$ cat config.mk
export PLATFORM = asap7
export DESIGN_NAME = jt1942_rom_arbiter
export DESIGN_NICKNAME = d
export VERILOG_FILES = /design/src/rtl/jt1942_rom_arbiter.sv
export SDC_FILE = /design/constraint.sdc
export NUM_CORES = 1
export LEC_CHECK = 0
export BUFFER_PORTS_ARGS = -buffer_cell BUFx4_ASAP7_75t_R
export CORE_ASPECT_RATIO = 1.1
export CORE_MARGIN = 1
export CORE_UTILIZATION = 50
export CORNER = TC
export DETAILED_ROUTE_END_ITERATION = 10
export GPL_TIMING_DRIVEN = 0
export HOLD_SLACK_MARGIN = 12.0
export PLACE_DENSITY = 0.88
export SLEW_MARGIN = 20
export SYNTH_ARGS = -nofsm -noshare
export SYNTH_HDL_FRONTEND = slang
export SYNTH_SLANG_ARGS = --single-unit
$ cat constraint.sdc
# times in ps, capacitances in fF
create_clock -name clk -period 420 [get_ports clk]
set_input_delay 63 -clock clk [delete_from_list [all_inputs] [get_ports clk]]
set_output_delay 63 -clock clk [all_outputs]
set_load 2 [all_outputs]
$ cat src/rtl/jt1942_rom_arbiter.sv
// Round-robin arbiter sharing one registered-output ROM read port between NREQ fetch units.
// Optional macro JT1942_ARB_PRIO0_EN gives requester 0 (CPU) absolute priority.
module jt1942_rom_arbiter #(
    parameter int NREQ = 4,
    parameter int AW   = 17,
    parameter int DW   = 16,
    parameter int LAT  = 1
) (
    input  logic              clk,
    input  logic              rst_n,
    input  logic              downloading,
    input  logic [NREQ-1:0]   req,
    input  logic [NREQ*AW-1:0] addr,
    output logic [NREQ-1:0]   ok,
    output logic [DW-1:0]     data_out,
    output logic [AW-1:0]     rom_addr,
    input  logic [DW-1:0]     rom_data,
    output logic              busy
);

    localparam int IW = (NREQ > 1) ? $clog2(NREQ) : 1;

    typedef enum logic [1:0] {
        IDLE = 2'd0,
        WAIT = 2'd1,
        DONE = 2'd2
    } state_t;

    state_t          state;
    logic [2:0]      cnt;
    logic [IW-1:0]   last;
    logic [IW-1:0]   gnt;
    logic [IW-1:0]   win;
    logic [AW-1:0]   win_addr;
    logic [NREQ-1:0] gnt_onehot;

    // Scan starts just after the previous winner so every requester gets a turn.
    function automatic logic [IW-1:0] pick(input logic [NREQ-1:0] r, input logic [IW-1:0] l);
        logic [IW-1:0] w;
        logic          found;
        int            j;
        w     = l;
        found = 1'b0;
`ifdef JT1942_ARB_PRIO0_EN
        if (r[0]) begin
            w     = '0;
            found = 1'b1;
        end
`endif
        for (int k = 1; k <= NREQ; k++) begin
            j = (int'(l) + k) % NREQ;
            if (!found && r[j]) begin
                w     = IW'(j);
                found = 1'b1;
            end
        end
        return w;
    endfunction

    always_comb begin
        win = pick(req, last);
    end

    always_comb begin
        win_addr = '0;
        for (int i = 0; i < NREQ; i++) begin
            if (win == IW'(i)) win_addr = addr[i*AW +: AW];
        end
    end

    always_comb begin
        gnt_onehot = '0;
        for (int i = 0; i < NREQ; i++) begin
            if (gnt == IW'(i)) gnt_onehot[i] = 1'b1;
        end
    end

    assign busy = (state != IDLE);

    always_ff @(posedge clk or negedge rst_n) begin
        if (!rst_n) begin
            state    <= IDLE;
            ok       <= '0;
            data_out <= '0;
            rom_addr <= '0;
            cnt      <= '0;
            gnt      <= '0;
            last     <= IW'(NREQ - 1);
        end else begin
            case (state)
                IDLE: begin
                    if (!downloading && |req) begin
                        rom_addr <= win_addr;
                        gnt      <= win;
                        cnt      <= 3'(LAT);
                        state    <= WAIT;
`ifdef JT1942_ARB_PRIO0_EN
                        // CPU grants do not disturb the rotation among the others.
                        if (!req[0]) last <= win;
`else
                        last <= win;
`endif
                    end
                end
                WAIT: begin
                    if (cnt == 3'd0) begin
                        data_out <= rom_data;
                        ok       <= gnt_onehot;
                        state    <= DONE;
                    end else begin
                        cnt <= cnt - 3'd1;
                    end
                end
                DONE: begin
                    ok    <= '0;
                    state <= IDLE;
                end
                default: begin
                    ok    <= '0;
                    state <= IDLE;
                end
            endcase
        end
    end

endmodule

* Word-level counts from Yosys, hierarchy flattened *
Index checks and enable logic that the tools add are counted.
Widths: inputs -> output; s select.

storage, ports and cells
  flip-flop bits (word level) = 46
  bits of input ports = 91

operators by class
  multiplexer cells = 35
  bitwise logic cells = 5
  eq/ne operators = 10
  add/subtract/negate cells = 5
  reductions and logical operators = 24
  $lt $le $gt $ge = 4

operators by type and width
  kind                 count
  $mux 17              4
  $lt 3x4->1 const B   4
  $mux 1               15
  $mux 2               6
  $bmux 1 s2           4
  $eq 2x2->1 const B   4
  $pmux 4 s2           1
  $reduce_and 2->1     4
  $reduce_or 2->1      4
  $eq 2x1->1 const B   3
  $logic_not 2->1      3
  $mux 3               2
  $ne 2x2->1 const B   3
  $pmux 3 s2           1
  $add 2x1->2 const B  2
  $add 2x2->2 const B  2
  $and 1x1->1 const A  4
  $logic_and 1x1->1    4
  $logic_not 1->1      4
  $mux 4               1
  $pmux 2 s2           1
  $reduce_bool 2->1    2
  $reduce_or 4->1      1
  $logic_not 3->1      1
  other kinds (3)      3

* Longest topological paths before layout *
Gate-level depths: netlist (run 1).

  depth after elaboration = 21
  mapped depth = 8

* Worst setup path before layout (run 1) *
No wires, ideal clock.

  path type = flip-flop to flip-flop
  start point = reg last[1]
  end point = reg rom_addr[10]
  path buffers = 2
  cell stages (with the launch flop) = 8
  data arrival time = 268.3 ps
  path slack = 131.2 ps
  setup time = 20.5 ps
  period minus slack after synthesis = 288.8 ps
  cell sequence = DFFASRHQNx1 > BUFx6f > AND2x4 > AO21x1 > AO222x2 > NOR2x2 > BUFx4f > AO221x2

on the way
  longest elaborated chain between the ends = 19
  elaborated cells on any way between the ends = 37
  classes of those cells = 4 x add/sub; 3 x eq/ne; 23 x mux; 7 x reduce/logical

ends and longest elaborated chain
  item                                       line  text
  start, declared                            31    logic [IW-1:0] last;
  start signal, assigned                     88    last <= IW'(NREQ - 1);
  start signal, assigned                     101   last <= win;
  $add 2x1->2                                51    j = (int'(l) + k) % NREQ;
  $bmux 1 s2                                 52    if (!found && r[j]) begin
  $mux 1 (implied by the code) (2 in a row)  52
  $mux 1                                     52
  $logic_not 1->1                            52
  $logic_and 1x1->1                          52
  $mux 1                                     52
  $logic_not 1->1                            52
  $logic_and 1x1->1                          52
  $mux 1                                     52
  $logic_not 1->1                            52
  $logic_and 1x1->1                          52
  $mux 2 *                                   52
  $logic_not 2->1                            67    if (win == IW'(i)) win_addr = addr[i*AW +: AW];
  $mux 17 (3 in a row)                       67
  $mux 17 *                                  67
  end signal, assigned                       93    rom_addr <= win_addr;
  end, declared                              16    output logic [AW-1:0] rom_addr,

Every way passes the cells marked *; elsewhere a longest branch is shown, timed or not. The select of a mux whose other input is x is not followed.
A chain may end at the register's enable or synchronous reset.

* Final worst setup path (run 1) *
  start point = reg last[1]
  end point = reg rom_addr[15]

The elaborated chain is that of the path after synthesis.

==> results of run 1 <==
worst paths after layout:
kind,startpoint,endpoint,slack [ps],depth (start not counted)
max,last[1],rom_addr[15],96,7
min,rst_n,data_out[10],17,1
max reg2reg,last[1],rom_addr[15],96,7
min reg2reg,cnt[2],cnt[1],61,1
max in group asynchronous,rst_n,last[1],332,1
min in group clk,rom_data[0],data_out[0],44,3
metal layers:
layer,track usage,vias to the layer above,wire (um)
M6,0,0,0
M5,0.0278,0,47
M1,-,1331,-
M2,0.210,1803,314
M3,0.218,344,479
M7,0,-,0
M4,0.0633,58,162
cells by family after synthesis:
kind of cell / share of synthesized area
compound gates: 0.258
buf+inv: 0.105
flops: 0.442
other cells: 0.00111
simple gates: 0.194
power by group through the flow:
| stage | Combinational, mW | Sequential (mW) | Clock (mW) |
|---|---|---|---|
| after detailed placement | 0.506 | 0.254 | 0 |
| after global routing | 0.531 | 0.253 | 0.0627 |
| after floorplan | 0.353 | 0.248 | 0 |
| after CTS | 0.508 | 0.249 | 0.0595 |
| after global placement | 0.500 | 0.252 | 0 |
| final | 0.509 | 0.248 | 0.0586 |
state kept, by name, summed over array words and instances (netlist names):
name      count
rom_addr     17
last          2
cnt           3
ok            4
gnt           2
state         2
data_out     16
Yosys cell counts (6+ instances only):
cell type	number
AND2x2	21
INVx1	52
AO21x1	41
AO221x1	9
AO221x2	9
AO32x1	17
NAND2x1	6
NOR2x1	24
BUFx2	15
DFFASRHQNx1	46
AND3x1	21
cell type report:
| cell class | count | area, um^2 | area share |
|---|---|---|---|
| Buffer | 22 | 1.85 | 0.0326 |
| Clock buffer | 6 | 0.437 | 0.00769 |
| Clock inverter | 2 | 0.160 | 0.00282 |
| Inverter | 52 | 2.27 | 0.0400 |
| Multi-Input combinational cell | 176 | 17.8 | 0.314 |
| Sequential cell | 46 | 17.4 | 0.307 |
| Tap cell | 68 | 1.98 | 0.0349 |
| Tie cell | 46 | 2.01 | 0.0354 |
| Timing Repair Buffer | 126 | 12.9 | 0.226 |
through the flow:
step                area (um^2)  instances  setup WS [ps]  power, mW   util
finish                     56.8        544           95.9      0.815  0.735
global route               56.8        544           88.4      0.846  0.735
global placement           56.2        536            109      0.752  0.727
floorplan                  41.4        342            131      0.601      -
CTS                        56.8        544           97.1      0.816  0.735
detailed placement         56.2        536            107      0.759  0.727
==> impl_results.md, run 1 <==
- Synth area leader: DFFASRHQNx1
- Kind of critical path: reg -> reg
- Maximum vdd drop: about 3600 uV
- 1st-iter DRT viols: between 100 and 150
- #FFs+latches synth: between 40 and 50
- CP Buf/Inv Count: 2
- Yosys cell types: 30
- Nets: about 570
- Arrival time at the worst endpoint: ~360 ps
- Area contributors post-synth: DFFASRHQNx1 44%, AO21x1 9.1%, INVx1 5.8%
- Synth Instances: ~300
- Pwr Density: between 10000 and 15000 nW/um^2
- Register area share after synthesis: 0.442
- Routability congestion estimate: ~0.56
- Layout area overhead: 44.1%
- Hold Slack: roughly 17 ps
- Maximum Capacitance Violations: 0
- FFs w/ async S/R, synth: 1.00
- H-tree depth: 2
- RSZ-0062 raised after global routing: no
- CP max stage delay: 73 ps
- Via density: 6.50
- Share of cells above drive strength 1: 0.414
- Int Pwr: about 0.50 mW
- Type of destination of the critical path: register
- Cts hold-fix bufs: 0
- Crit path cell chain: BUFx6f, AND2x4, AO21x1, AO222x2, NOR2x2, BUFx4f, AO221x2
- Root Driver: BUFx2
- Vias: 3536
- Final Cycle Share: 0.772
- Commonest non-fill, non-tap cells in the layout: 126 x BUFx4, 52 x INVx1, 46 x DFFASRHQNx1, 46 x TIEHIx1, 41 x AO21x1
- Power share of the clock group: 0.072
- # port buffers: approximately 130
- Status: completed
- Vias in the first global route: between 3000 and 4000
- Setup crit start kind: register
- Drt total wl: approximately 1 mm
- Core ar.: 77.3 um^2
- Dpl hpwl: slightly above 800 um
- WL per Instance: between 1.5 and 2 um
- CTS tree: done
- Worst slew pin tran: around 130 ps
- Post-CTS Setup Repair Bufs: 0
- Fin crit period: about 320 ps
- Slew headroom: 0.609
- Pre-antenna DRT Iters: 3
- Die H: roughly 11 um
- Fmax achieved: roughly 3100 MHz
- Clk pin slew, worst setup/hold paths: between 40 and 50 ps
- Rows: 34
- Die W: about 10 um
- ANT cells: 0
- Global Route Usage Sum: 0.106
- Total grt overflow: 0
- Commonest non-fill, non-tap cell in the layout: BUFx4
- Residual DRC: 0
- Synth Cell Area: between 30 and 40 um^2
- Fillers: about 430
- Req. time, crit path: approximately 460 ps
- Synth warnings: 1
- Clock Path Buffers: 2
- Post-Route Setup TNS: 0 ps
- Net Sw Frac: 0.393
- Num CTS Buffers: 5
- Initial Util: 0.510
- First-pass GRT wire length: around 1.6 mm
- Endpoints failing hold: 0
- Sequential Power Share: 0.305
- Area share of the largest cell type after synthesis: 0.442
- Largest net degree at the start of global routing: 47
- Largest delay contributor family on the critical path: compound AO/OA/AOI/OAI gates
- Min-Delay Path Class: in -> async
- Final ANT Viol Nets: 0
- Latest clock arrival within the worst-skew pair: ~56 ps
- Slowest-stage cell, CP: DFFASRHQNx1
- Avg Cell Area, Syn: between 0.1 and 0.15 um^2
- Final Slew Violations: 0
- Die ar.: between 100 and 150 um^2
- I/O Pins: 129
- Comb pwr share: 0.624
- CTS Sinks: 46
- Top_reg_cell synth: DFFASRHQNx1
- Final clock skew: between 5 and 6 ps
- Pleak: between 40 and 50 nW
- Sw Pwr: roughly 0.32 mW
- Post_cts resized: 0
- Setup Viol. Count Final: 0
- CP Max Fanout: 10
Note: power is estimated with default switching activity, not from simulation.
==> inputs of run 2 (changes only) <==
- CORE_UTILIZATION: 50 -> 45
- PLACE_DENSITY: 0.88 -> 0.84
- clock period: 420 -> 279 ps (I/O delays scaled with it)
==> run 2 against run 1 <==
  * The run now ends with negative setup slack unresolved
  * Fmax increased by 9.2%
  * Clock power increased by 57%
  * Sequential share of layout area decreased by 0.79 points
  * Core utilization decreased by 5.7 points
  * Wire length increased by 1.3%
  * Sequential power increased by 51%
  * Total power increased by 57%
  * First-iteration DRC count decreased by 30%
  * Critical path type unchanged
  * Critical endpoint is now rom_addr[12]
==> impl_results.md, run 2 (same netlist as run 1, synthesis figures left out) <==
- Total grt overflow: 0
- Initial Util: 0.458
- I/O Pins: between 100 and 150
- Tot Pwr: 1.28 mW
- Slew headroom: 0.630
- Final Slew Violations: 0
- Clk pin slew, worst setup/hold paths: roughly 40 ps
- Violated checks: negative setup slack
- Pwr Density: 21900 nW/um^2
- RSZ-0062 raised after global routing: yes
- Net Sw Frac: 0.382
- CTS Sinks: 46
- Final Util: 0.678
- Layout area overhead: 47.9%
- Register area: approximately 17 um^2
- Maximum vdd drop: just under 6000 uV
- Largest net degree at the start of global routing: 47
- Latest clock arrival within the worst-skew pair: approximately 55 ps
- Num CTS Buffers: 5
- Layout Cells excl Fill: around 560
- Routability congestion estimate: 0.566
- Comb pwr share: 0.635
- Min-Delay Path Class: in -> async
- ANT cells: 0
- Int Pwr: around 0.79 mW
- Top flop regs: rom_addr (17), data_out (16), ok (4)
- Drt total wl: ~1.0 mm
- Sw Pwr: between 0.4 and 0.5 mW
- Die ar.: 129 um^2
- Sequential Power Share: 0.293
- Fin crit period: just under 300 ps
- Type of destination of the critical path: register
- Pleak: about 44 nW
- Nets: 576
- Maximum Capacitance Violations: 0
- Kind of critical path: reg -> reg
- Pre-antenna DRT Iters: 2
- First-pass GRT wire length: 1.62 mm
- Number of flip-flops in the largest register: 17
- Die W: 10.9 um
- Worst slew pin tran: 118 ps
- Worst slack, placed: -25.2 ps
- Root Driver: BUFx2
- Post-Route Setup TNS: -247 ps
- Clock Path Buffers: 2
- Endpoints failing hold: 0
- Commonest non-fill, non-tap cell in the layout: BUFx4
- Share of cells above drive strength 1: 0.429
- Worst setup margin: -17.8 ps
- Core ar.: between 80 and 90 um^2
- Vias in the first global route: between 3000 and 4000
- Fillers: about 450
- # port buffers: between 100 and 150
- H-tree depth: 2
- Status: finished with violations
- Arrival time at the worst endpoint: 348 ps
- Multi-input logic area: approximately 18 um^2
- Vias: 3593
- Global Route Usage Sum: 0.0962
- Reg with most FFs: rom_addr
- Commonest non-fill, non-tap cells in the layout: 126 x BUFx4, 52 x INVx1, 46 x DFFASRHQNx1, 46 x TIEHIx1, 40 x AO21x1
- CP Max Fanout: 8
- R2R Setup Slk: -18 ps
- Fmax achieved: approximately 3400 MHz
- Final ANT Viol Nets: 0
- Final Cycle Share: 1.06
- Placed Cells: 540
- Via density: around 6.5
- Design area: 58.3 um^2
- Rows: 36
- Final clock skew: 5.28 ps
- Placed cell areas: about 56 um^2
- Power share of the clock group: 0.072
- Residual DRC: 0
- Die H: roughly 12 um
- Setup crit start kind: register
- CTS tree: done
- Dpl hpwl: 793 um
- WL per Instance: 1.82 um
- Req. time, crit path: between 300 and 400 ps
- 1st-iter DRT viols: 94
- Setup Viol. Count Final: 18
- Hold Slack: 12.5 ps
## run 2: changes by cell type in the layout (fill, tap and decap cells not counted), sizes merged
cell  before  now
BUF      154  164
INV       54   53
## run 2: cell type report
type | count | area share
buffer | 22 | 0.0372
clock buffer | 6 | 0.00925
clock inverter | 1 | 0.00125
inverter | 52 | 0.0390
multi-input combinational | 176 | 0.307
sequential | 46 | 0.299
tap | 72 | 0.0360
tie | 46 | 0.0345
timing repair buffer | 136 | 0.237
## run 2: worst paths after layout
check,to,cells after the start,start
worst min register to register,cnt[1],1,cnt[2]
min in group clk,data_out[12],3,rom_data[12]
worst min-delay path,data_out[11],2,rst_n
worst max-delay path,rom_addr[12],7,last[1]
max in group asynchronous,last[0],2,rst_n
worst max register to register,rom_addr[12],7,last[1]
## run 2: power groups by stage
stage | Combinational (mW) | Sequential, mW | Clock [mW]
6_report | 0.811 | 0.374 | 0.0922
3_3_place_gp | 0.754 | 0.379 | 0
4_1_cts | 0.804 | 0.374 | 0.0937
3_5_place_dp | 0.764 | 0.380 | 0
5_1_grt | 0.847 | 0.379 | 0.0986
2_1_floorplan | 0.532 | 0.373 | 0
## run 2: per-layer routing
layer	up-vias	routed length [um]	track usage	share of wire
M7	-	0	0	0
M6	0	0	0	0
M5	0	52	0.0252	0.051
M4	54	158	0.0568	0.16
M3	310	470	0.194	0.46
M2	1879	334	0.196	0.33
M1	1350	-	-	-
## run 2: timing repair
action / in CTS / in global routing
setup endpoints to repair: 19 / 17
pin swaps: 5 / 11
gates resized for setup: 12 / 2
setup buffers: 7 / 1
cloned: 0 / 1
endpoints found under the hold margin: 44 / 0
hold buffers: 1 / 0
## run 2: critical path, cell delays in order (launching register included)
cell and delay, ps:
DFFASRHQNx1 72, BUFx6f 27, AND2x4 21, AO21x1 22, AO222x2 57, BUFx6f 28
AO32x1 29, AO221x2 33
==> inputs of run 3 (changes only) <==
- ABC_CLOCK_PERIOD_IN_PS: not set -> 279
- SETUP_SLACK_MARGIN: not set -> 40.0
==> run 3 against run 2 <==
  * First-iteration DRC count is 22% lower
  * Critical path type unchanged
  * Die area unchanged
  * Global-route usage grew 0.18 points
  * Critical endpoint is now rom_addr[10]
  * The run still ends with negative setup slack unresolved
  * Flip-flop and latch count stayed put
  * Core utilization up 1.8 points
  * Sequential power about the same
  * Non-clock buffer count is 10 higher
  * Fmax is 0.20% lower
  * Final cell count rose by 2.0%
==> impl_results.md, run 3 (same netlist as run 1, synthesis figures left out) <==
- First-pass GRT wire length: around 1.7 mm
- Commonest non-fill, non-tap cell in the layout: BUFx4
- Final Slew Violations: 0
- CTS tree: done
- Total grt overflow: 0
- M4 WL post-DR: 151 um
- Endpoints failing hold: 0
- Global Route Usage Sum: 0.0980
- Violated checks: negative setup slack
- Die W: about 11 um
- Worst R2R Path Depth: 7
- 1st-iter DRT viols: 73
- M3 routed WL: 489 um
- Residual DRC: 0
- Vias: around 3600
- Arrival time at the worst endpoint: roughly 350 ps
- Worst setup margin: -18.4 ps
- RSZ-0062 raised after global routing: yes
- Crit. path cell count: 7
- Maximum Capacitance Violations: 0
- Placed cell areas: roughly 57 um^2
- Clock Path Buffers: 2
- Drt total wl: between 1 and 1.5 mm
- Crit path cell chain: BUFx6f, AND2x4, AO21x1, AO222x2, BUFx6f, AO32x1, AO221x2
- Type of destination of the critical path: register
- Layout area overhead: 51.8%
- Req. time, crit path: about 330 ps
- Most common cell on crit path: BUFx6f
- Reg with most FFs: rom_addr
- Routability congestion estimate: 0.556
- Number of flip-flops in the largest register: 17
- Slew headroom: 0.649
- CP Max Fanout: 10
- Core ar.: ~86 um^2
- Status: finished with violations
- Maximum vdd drop: a little over 6000 uV
- Layout Cells excl Fill: 568
- Final Cycle Share: 1.07
- Num CTS Buffers: 5
- Pre-antenna DRT Iters: 4
- Commonest non-fill, non-tap cells in the layout: 125 x BUFx4, 50 x INVx1, 46 x DFFASRHQNx1, 46 x TIEHIx1, 40 x AO21x1
- Kind of critical path: reg -> reg
- R2R Setup Slk: -18 ps
- Final ANT Viol Nets: 0
- Hold Slack: around 13 ps
- Fin crit period: between 200 and 300 ps
- Clk pin slew, worst setup/hold paths: approximately 45 ps
- Setup Viol. Count Final: 17
- Pwr Density: 22200 nW/um^2
- Via density: 6.37
- Worst slew pin tran: about 110 ps
- Final clock skew: 6.92 ps
- Nets: just under 600
- Routed M2 length: about 340 um
- CTS Sinks: 46
- Largest delay contributor family on the critical path: compound AO/OA/AOI/OAI gates
- Placed Cells: 540
- Fmax achieved: between 3000 and 4000 MHz
- Slowest-stage cell, CP: DFFASRHQNx1
- Pleak: roughly 47 nW
- Vias in the first global route: approximately 3600
- Top routing layer used: M5
- Final Util: 0.696
- Post-Route Setup TNS: -214 ps
- CP Buf/Inv Count: 2
- Die ar.: between 100 and 150 um^2
- WL per Instance: 1.81 um
- H-tree depth: 2
- Design area: approximately 60 um^2
- CP max stage delay: around 75 ps
- I/O Pins: 129
- Top flop regs: rom_addr (17), data_out (16), ok (4)
- Min-Delay Path Class: in -> async
- Rows: 36
- Root Driver: BUFx2
- Latest clock arrival within the worst-skew pair: between 50 and 60 ps
- # port buffers: between 100 and 150
- Setup crit start kind: register
- Initial Util: 0.458
- ANT cells: 0
- Largest net degree at the start of global routing: between 40 and 50
- Dpl hpwl: 799 um
- Die H: 11.8 um
- Share of cells above drive strength 1: 0.448
## run 3: changes by cell type in the layout (fill, tap and decap cells not counted)
cell and change:
INVx1 -2, AND2x2 -2, INVx3 +1, INVx2 +1, BUFx3 +7, BUFx8 -1
BUFx4 -1, NAND2x2 +1, INVx4 +1, BUFx2 -3, AND2x4 +2, BUFx6f +6
BUFx4f +2, NAND2x1 -1
## run 3: repair_timing
item,in CTS,in global routing
setup buffers,14,3
gates cloned,1,1
setup endpoints to repair,43,38
hold buffers,1,0
endpoints found under the hold margin,44,0
resized for setup,13,9
pin swaps,6,9
## run 3: cell type report
class | count | area, um^2
Tap cell | 72 | 2.10
Clock inverter | 2 | 0.160
Multi-Input combinational cell | 176 | 18.1
Inverter | 52 | 2.32
Tie cell | 46 | 2.01
Buffer | 22 | 2.51
Timing Repair Buffer | 146 | 14.8
Fill cell | 454 | 26.2
Sequential cell | 46 | 17.4
Clock buffer | 6 | 0.437
## run 3: report_power, final
part | internal (mW) | switching (mW) | total [mW]
Clock | 0.0252 | 0.0643 | 0.0895
Sequential | 0.316 | 0.0546 | 0.371
Combinational | 0.482 | 0.388 | 0.870
## run 3: final timing paths
check	startpoint	to
worst max-delay path	last[1]	rom_addr[10]
worst min-delay path	rst_n	data_out[12]
worst max register to register	last[1]	rom_addr[10]
worst min register to register	gnt[1]	gnt[1]
max in group asynchronous	rst_n	last[0]
min in group clk	rom_data[9]	data_out[9]
## run 3: worst reg2reg max path: stages (launching register included)
cell         delay, ps
DFFASRHQNx1         75
BUFx6f              27
AND2x4              21
AO21x1              22
AO222x2             55
BUFx6f              29
AO32x1              31
AO221x2             33
## run 3: metrics by stage
step / power [mW] / worst slack (ps)
2_1_floorplan: 0.924 / -2.04
5_1_grt: 1.38 / -24.6
6_report: 1.33 / -18.4
3_3_place_gp: 1.15 / -22.6
4_1_cts: 1.31 / -17.0
3_5_place_dp: 1.16 / -25.1
## run 3: metal layers
layer  vias to the layer above  global-route usage
M1                        1371                   -
M2                        1905               0.196
M3                         292               0.202
M4                          50              0.0556
M5                           0              0.0278
M6                           0                   0
M7                           -                   0
